## src/rtl/serial_word_tx.sv

```systemverilog
// Parallel-to-serial word transmitter feeding the bidirectional shift-register chain; dir picks MSB/LSB first.
// Optional even-parity trailer bit when SERIAL_WORD_TX_PARITY_EN is defined; first bit appears one cycle after accept.
module serial_word_tx #(
   parameter int WIDTH = 4
) (
   input  logic             clk,
   input  logic             reset,
   input  logic             enable,
   input  logic             dir,
   input  logic             load_valid,
   input  logic [WIDTH-1:0] load_data,
   output logic             load_ready,
   output logic             S_out,
   output logic             tx_active,
   output logic             frame_start,
   output logic             done
);

`ifdef SERIAL_WORD_TX_PARITY_EN
   localparam int FW = WIDTH + 1;
`else
   localparam int FW = WIDTH;
`endif
   localparam int CNT_W = $clog2(FW + 1);
   localparam logic [CNT_W-1:0] C_FULL = CNT_W'(FW);
   localparam logic [CNT_W-1:0] C_ONE  = CNT_W'(1);

   typedef enum logic {ST_IDLE, ST_SHIFT} state_t;

   state_t            r_state, w_state_nx;
   logic [FW-1:0]     r_shreg, w_shreg_nx;
   logic [CNT_W-1:0]  r_bits,  w_bits_nx;
   logic              r_dir,   w_dir_nx;
   logic              w_last;
   logic              w_accept;
   logic [FW-1:0]     w_load_frame;

   // Parity always trails the data, so it sits at the tail end for either shift direction.
`ifdef SERIAL_WORD_TX_PARITY_EN
   assign w_load_frame = dir ? {load_data, ^load_data} : {^load_data, load_data};
`else
   assign w_load_frame = load_data;
`endif

   assign w_last      = (r_state == ST_SHIFT) && (r_bits == C_ONE);
   assign load_ready  = (r_state == ST_IDLE) || (w_last && enable);
   assign w_accept    = load_valid && load_ready;
   assign tx_active   = (r_state == ST_SHIFT);
   assign frame_start = (r_state == ST_SHIFT) && (r_bits == C_FULL);
   assign done        = w_last;
   assign S_out       = (r_state == ST_SHIFT) && (r_dir ? r_shreg[FW-1] : r_shreg[0]);

   always_ff @(posedge clk) begin
      if (!reset) begin
         r_state <= ST_IDLE;
         r_shreg <= '0;
         r_bits  <= '0;
         r_dir   <= 1'b1;
      end else begin
         r_state <= w_state_nx;
         r_shreg <= w_shreg_nx;
         r_bits  <= w_bits_nx;
         r_dir   <= w_dir_nx;
      end
   end

   always_comb begin
      w_state_nx = r_state;
      w_shreg_nx = r_shreg;
      w_bits_nx  = r_bits;
      w_dir_nx   = r_dir;
      case (r_state)
         ST_IDLE: begin
            if (w_accept) begin
               w_state_nx = ST_SHIFT;
               w_shreg_nx = w_load_frame;
               w_bits_nx  = C_FULL;
               w_dir_nx   = dir;
            end
         end
         ST_SHIFT: begin
            if (enable) begin
               if (w_last) begin
                  if (w_accept) begin
                     w_shreg_nx = w_load_frame;
                     w_bits_nx  = C_FULL;
                     w_dir_nx   = dir;
                  end else begin
                     w_state_nx = ST_IDLE;
                     w_shreg_nx = '0;
                     w_bits_nx  = '0;
                  end
               end else begin
                  w_shreg_nx = r_dir ? {r_shreg[FW-2:0], 1'b0} : {1'b0, r_shreg[FW-1:1]};
                  w_bits_nx  = r_bits - C_ONE;
               end
            end
         end
         default: begin
            w_state_nx = ST_IDLE;
         end
      endcase
   end

endmodule

```

## config.mk

```make
export PLATFORM = asap7
export DESIGN_NAME = serial_word_tx
export DESIGN_NICKNAME = d
export VERILOG_FILES = /design/src/rtl/serial_word_tx.sv
export SDC_FILE = /design/constraint.sdc
export NUM_CORES = 1
export LEC_CHECK = 0
export BUFFER_PORTS_ARGS = -buffer_cell BUFx2_ASAP7_75t_R
export CORE_MARGIN = 2
export CORE_UTILIZATION = 45
export CORNER = TC
export CTS_CLUSTER_DIAMETER = 5
export DETAILED_ROUTE_END_ITERATION = 7
export PLACE_DENSITY_LB_ADDON = 0.15
export RECOVER_POWER = 100
export SLEW_MARGIN = 20
export SYNTH_ARGS = -nofsm -noshare
export SYNTH_HDL_FRONTEND = slang
export SYNTH_SLANG_ARGS = --single-unit
```

## constraint.sdc

```tcl
# times in ps, capacitances in fF
create_clock -name clk -period 202 [get_ports clk]
set_input_delay 20.2 -clock clk [delete_from_list [all_inputs] [get_ports clk]]
set_output_delay 20.2 -clock clk [all_outputs]
set_load 5 [all_outputs]
```

==> results.md, run 1 <==
- Status: complete, but fails checks
- Failing checks: setup timing
- Hold Fails Final Rpt: 0
- # setup viols final: 5
- Top cell type's share of synthesized area: approximately 29%
- Die height: about 8.5 um
- Detailed Route Iter0 Violations: 7
- Largest family of logic cells by synthesized area: compound AO/OA/AOI/OAI gates
- Post-route insts no fill: 134
- Post-Syn Nets: 84
- Post-synthesis simple-gate area fraction: around 24%
- Via count: 746
- Mapped cell area: roughly 9 um^2
- Crit-path max FO: 6
- Share of power burned in registers: around two fifths
- M4 WL: between 20 and 30 um
- Worst Path Required: approximately 180 ps
- Cell Area, Placed: ~11 um^2
- Pint: 107 uW
- Sequential area share after synthesis: between 20% and 30%
- WL M3: about 94 um
- Hold Buf Count CTS: 0
- Max-Cap Viols: 0
- Die Width: around 8.5 um
- Seq cells post-synth: 9
- Max clock buf depth: 2
- Fin crit period: ~220 ps
- Pre-CTS setup slack: 2.07 ps
- Highest Clock Rate: roughly 4600 MHz
- Total Nets Final: between 100 and 150
- Sw frac: between 30% and 40%
- Layout cell share with drive strength beyond 1: between 50% and 60%
- Crit. End Element: output pin
- Port bufs: 13
- First-pass GRT wire length: around 300 um
- Filler cell count: roughly 110
- Ant diodes: 0
- M2 WL: 63 um
- Worst setup startpoint: tx_active
- Post-DP HPWL: between 100 and 150 um
- Largest net degree at the start of global routing: 9
- Synth Instances: 75
- Register area: roughly 2.7 um^2
- Vias in the first global route: 719
- Synth area leader: DFFHQNx1
- Total CTS buffers: 3
- Combinational power share: 34.0%
- Xor/xnor share of the synthesized area: 1.78%
- Reg-to-Reg Start: tx_active
- Clock Pin Slew Worst Setup and Hold Paths: approximately 19 ps
- Routability cong.: between 0.5 and 0.6
- Compound-cell area share of the yosys netlist: between 30% and 40%
- CP startpoint kind: flop
- Wire length per cell: 1.47 um
- Slew HR: about 86%
- Clock power share: between 20% and 30%
- P per Cell Area: between 10000 and 15000 nW/um^2
- Crit path DAT: 197 ps
- Worst min-delay path category: in -> reg
- Detailed Routing Iterations Pass 1: 2
- P_leak: around 12 nW
- Core area: approximately 18 um^2
- Multi-input gate area: 5.19 um^2
- Avg Cell Area, Syn: about 0.12 um^2
- Site row count: 15
- Area Overhead vs Synth: 36.2%
- PnR worst setup slack: -14.8 ps
- DR vias/cell: between 5 and 6
- Hold Crit Depth: 2
- Period utilization: 107%
- Critical path type: reg -> out
- Worst Skew: around 1.8 ps
- Ports: 14
- GRT Residual Overflow: 0
- Clock latency on the worst-skew pair: about 39 ps
- Routed WL: ~200 um
- Placed insts: between 100 and 150
- Max Slew Vio Count: 0
- CTS sink count: 9
- Peak VDD IR: approximately 3300 uV
- Synth warnings: 1
- Area contributors post-synth: DFFHQNx1, OA21x2, AO21x1
- Starting Density: 50.9%
- Cells on worst reg2reg path: 7
- CTS tree: built
- H-tree depth: 1
- Switching Power: 47.8 uW
- Adder-cell share of the synthesized area: 0%
- Post-route ant nets: 0
- Tot GR Track Use: ~3.5%
- Count of cell types in the netlist: 22
- Worst slew pin tran: between 40 and 50 ps
- DRC: 0
- Root buffer selected by CTS: BUFx2
- Hold Path Origin: reset
- Die footprint: between 70 and 80 um^2
- Unrepaired setup endpoints after global routing: yes
- Worst reg-to-reg setup slack: -5 ps
- Final instance area: between 10 and 15 um^2
==> worst max-delay path, stage by stage (launching register included) <==
cell      delay, ps
DFFHQNx1         59
BUFx6f           26
INVx5             9
OA31x2           30
INVx1             9
BUFx3            23
==> cells in the mapped netlist <==
master	count
AND2x2	1
OAI21x1	1
AND4x1	1
AND3x1	2
INVx5	1
AND5x2	1
INVx3	1
OA21x2	9
BUFx6f	4
NAND2x1	8
OR2x4	1
DFFHQNx1	9
INVx2	1
OR3x1	3
OR5x1	1
AO21x1	10
XNOR2x2	1
NOR2x1	4
OA31x2	1
OA211x2	5
AOI21x1	1
INVx1	9
==> kinds of logic (layout without fill, tap and decap cells) <==
logic type      after synthesis  in the layout
compound gates               27             27
simple gates                 22             22
buf+inv                      16             45
flops                         9              9
xor+xnor                      1              1
==> cell usage in the layout, fill, tap and decap left out, types with 2 or more instances in the layout <==
cell type  Yosys  layout
BUFx3          0      17
BUFx2          0      12
AO21x1        10      10
INVx1          9       9
OA21x2         9       9
NAND2x1        8       8
DFFHQNx1       9       7
OA211x2        5       5
NOR2x1         4       4
BUFx6f         4       4
OR3x1          3       3
AND3x1         2       2
DFFHQNx2       0       2
==> cell type report <==
cell class                 count  share of cell area [%]
multi-input combinational     50                    42.2
timing repair buffer          29                    21.6
tap                           30                    7.12
sequential                     9                    21.6
inverter                      12                    5.10
clock buffer                   4                    2.37
==> power by group through the flow <==
stage,Clock (mW),Sequential [mW],Combinational (mW)
2_1_floorplan,0,0.0646,0.0358
4_1_cts,0.0398,0.0629,0.0511
3_5_place_dp,0,0.0659,0.0427
6_report,0.0395,0.0629,0.0526
5_1_grt,0.0416,0.0631,0.0544
3_3_place_gp,0,0.0660,0.0425
==> metrics by stage <==
| step | setup TNS, ps | hold slack (ps) | utilization, % | total power, mW |
|---|---|---|---|---|
| 2_1_floorplan | 0 | 22.1 | - | 0.100 |
| 3_3_place_gp | 0 | 53.3 | 61.2 | 0.108 |
| 3_5_place_dp | 0 | 54.6 | 61.2 | 0.109 |
| 4_1_cts | -42.8 | 7.26 | 68.5 | 0.154 |
| 5_1_grt | -71.2 | 6.21 | 69.4 | 0.159 |
| 6_report | -48.2 | 6.95 | 69.4 | 0.155 |
==> layer usage <==
layer | track usage, % | share of wire, % | vias up
M5 | 1.36 | 5.6 | 0
M3 | 6.82 | 48 | 39
M1 | - | - | 312
M2 | 5.73 | 32 | 384
M7 | 0 | 0 | -
M6 | 0 | 0 | 0
M4 | 3.22 | 14 | 11
==> sequential cells by signal, summed over array words and instances (netlist names) <==
name,cells
r_bits,3
r_dir,1
r_shreg,4
tx_active,1
==> timing repair <==
action | in CTS | in global routing
setup endpoints to repair | 5 | 6
gates resized for setup | 9 | 3
pin swaps | 5 | 2
setup buffers | 9 | 1
gates cloned | 0 | 0
endpoints found under the hold margin | 0 | 0
==> worst paths after layout <==
path           endpoint
max          load_ready
min           r_bits[0]
max reg2reg       r_dir
min reg2reg  r_shreg[3]
Note: power is estimated with default switching activity, not from simulation.
==> run 2, diff against run 1 <==
- CELL_PAD_IN_SITES_DETAIL_PLACEMENT: unset -> 2
- CELL_PAD_IN_SITES_GLOBAL_PLACEMENT: unset -> 2
- CORE_UTILIZATION: 45 -> 30
==> results.md, run 2 (synthesis results as in run 1) <==
- DR vias/cell: 5.29 (-5.0%)
- Wire length per cell: 1.67 um (+14%)
- Routed WL: 242 um (+23%)
- Pre-CTS setup slack: 1.53 ps (-0.540 ps)
- Area Overhead vs Synth: 42.2%
- DRC: 0 (unchanged)
- Via count: 767 (+2.8%)
- Ant diodes: 0 (unchanged)
- Reg with most FFs: r_shreg
- CP top delay family: flip-flops
- Critical path's slowest cell: DFFHQNx1
- Detailed Routing Iterations Pass 1: 1 (-1)
- Worst Path Required: 182 ps (about the same)
- CP startpoint kind: flop
- Die Width: 9.48 um (+12%)
- Crit-path max FO: 3 (-3)
- Worst min-delay path category: in -> reg
- Slew HR: 87.3% (+0.99 points)
- Period utilization: 108% (+0.87 points)
- CP Depth: 4 (-1)
- Layout cell share with drive strength beyond 1: 57.9% (+3.1 points)
- Die height: 9.48 um (+12%)
- Worst reg-to-reg setup slack: -9 ps (-5 ps)
- Tot GR Track Use: 3.25% (-0.23 points)
- P per Cell Area: 12300 nW/um^2 (-2.6%)
- Post-route ant nets: 0 (unchanged)
- Post-DP HPWL: 169 um (+15%)
- Critical Path Max Stage Delay: 64 ps (+5 ps)
- Core area: 27.7 um^2 (+56%)
- Commonest non-fill, non-tap cell in the layout: BUFx3
- PnR worst setup slack: -16.6 ps (-1.75 ps)
- Detailed Route Iter0 Violations: 0 (-7)
- Port bufs: 13 (unchanged)
- Fin util: 46.3% (-23 points)
- Max Slew Vio Count: 0 (unchanged)
- Ports: 14 (unchanged)
- Clock Pin Slew Worst Setup and Hold Paths: 19 ps (about the same)
- Total CTS buffers: 3 (unchanged)
- CP Cell Sequence: NAND2x1 -> OA31x2 -> INVx2 -> BUFx6f
- Die footprint: 89.9 um^2 (+25%)
- Starting Density: 32.6% (-18 points)
- Fin crit period: 219 ps (+1.75 ps)
- Worst Skew: 2.45 ps (+0.604 ps)
- Worst setup startpoint: r_bits[1]
- Worst slew pin tran: 40.6 ps (-3.18 ps)
- P_leak: 11.9 nW (+3.3%)
- GRT Residual Overflow: 0 (unchanged)
- CP endpoint: load_ready
- Peak VDD IR: 5860 uV (+78%)
- # setup viols final: 9 (+4)
- Clock latency on the worst-skew pair: 39 ps (about the same)
- Placed insts: 128 (+6.7%)
- Failing checks: setup timing
- CTS sink count: 9 (unchanged)
- Cell Area, Placed: 11.0 um^2 (+1.6%)
- Hold Fails Final Rpt: 0 (unchanged)
- Post-route insts no fill: 145 (+8.2%)
- Status: complete, but fails checks
- Routability cong.: 0.476 (-9.6%)
- Max-Cap Viols: 0 (unchanged)
- Crit path DAT: 198 ps (+2 ps)
- Top flop regs: r_shreg x4, r_bits x3
- Unrepaired setup endpoints after global routing: yes
- Buf/Inv on CP: 2 (-2)
- Hold Buf Count CTS: 0 (unchanged)
- Most frequent cells in the layout: BUFx3, BUFx2, AO21x1
- Final instance area: 12.8 um^2 (+4.4%)
- Root buffer selected by CTS: BUFx2
- Total Nets Final: 117 (+2.6%)
- Highest Clock Rate: 4580 MHz (-0.80%)
- Critical path type: reg -> out
- Max reg flops: 4 (unchanged)
- Power Total: 158 uW (+1.7%)
- Max clock buf depth: 2 (unchanged)
- First-pass GRT wire length: 377 um (+25%)
- Vias in the first global route: 810 (+13%)
- CTS tree: built
- Reg-to-Reg Start: tx_active
- Site row count: 19 (+4)
- End of the worst register-to-register path: r_dir
- Cells on worst reg2reg path: 7 (unchanged)
- H-tree depth: 1 (unchanged)
- Largest net degree at the start of global routing: 9 (unchanged)
- Crit. End Element: output pin
run 2: cell count changes in the layout (fill, tap and decap cells not counted), sizes merged:
cell / previous run / this run
BUF: 33 / 36
run 2: cell type report:
cell class,instances,area (um^2)
Clock buffer,4,0.292
Fill cell,200,14.9
Inverter,12,0.656
Multi-Input combinational cell,50,5.19
Sequential cell,9,2.65
Tap cell,38,1.11
Timing Repair Buffer,32,2.93
run 2: worst min path at each step:
stage,cells past startpoint,to,startpoint,slack (ps)
5_1_grt,2,r_bits[2],reset,8
4_1_cts,2,r_bits[2],reset,9
3_5_place_dp,2,r_bits[2],reset,54
2_1_floorplan,1,r_bits[2],reset,22
3_3_place_gp,2,r_bits[2],reset,54
6_report,2,r_bits[2],reset,10
run 2: metal layers:
| layer | vias up | routed length, um | GRT usage (%) |
|---|---|---|---|
| M7 | - | 0 | 0 |
| M6 | 0 | 0 | 0 |
| M5 | 0 | 11 | 1.42 |
| M4 | 8 | 12 | 0.951 |
| M3 | 20 | 124 | 6.93 |
| M2 | 421 | 94 | 6.40 |
| M1 | 318 | - | - |
run 2: repair_timing:
item | in CTS | in global routing
pin swaps | 4 | 6
setup buffers | 12 | 2
endpoints found under the setup margin | 5 | 11
gates resized for setup | 9 | 7
run 2: worst reg2reg max path, stage by stage, from the launching register on:
cell and delay [ps]:
DFFHQNx1 57, BUFx3 27, INVx5 9, OA31x2 31
BUFx3 21, BUFx6f 17, OR3x1 26, AO21x1 20
run 2: per-stage QoR:
stage / setup TNS (ps) / hold slack (ps)
2_1_floorplan: 0 / 22.1
3_3_place_gp: 0 / 53.8
3_5_place_dp: 0 / 54.0
4_1_cts: -39.0 / 9.32
5_1_grt: -114 / 8.49
6_report: -59.3 / 9.79
run 2: power breakdown:
part / switching, mW / internal [mW]
Clock: 0.0189 / 0.0200
Sequential: 0.00445 / 0.0583
Combinational: 0.0253 / 0.0307
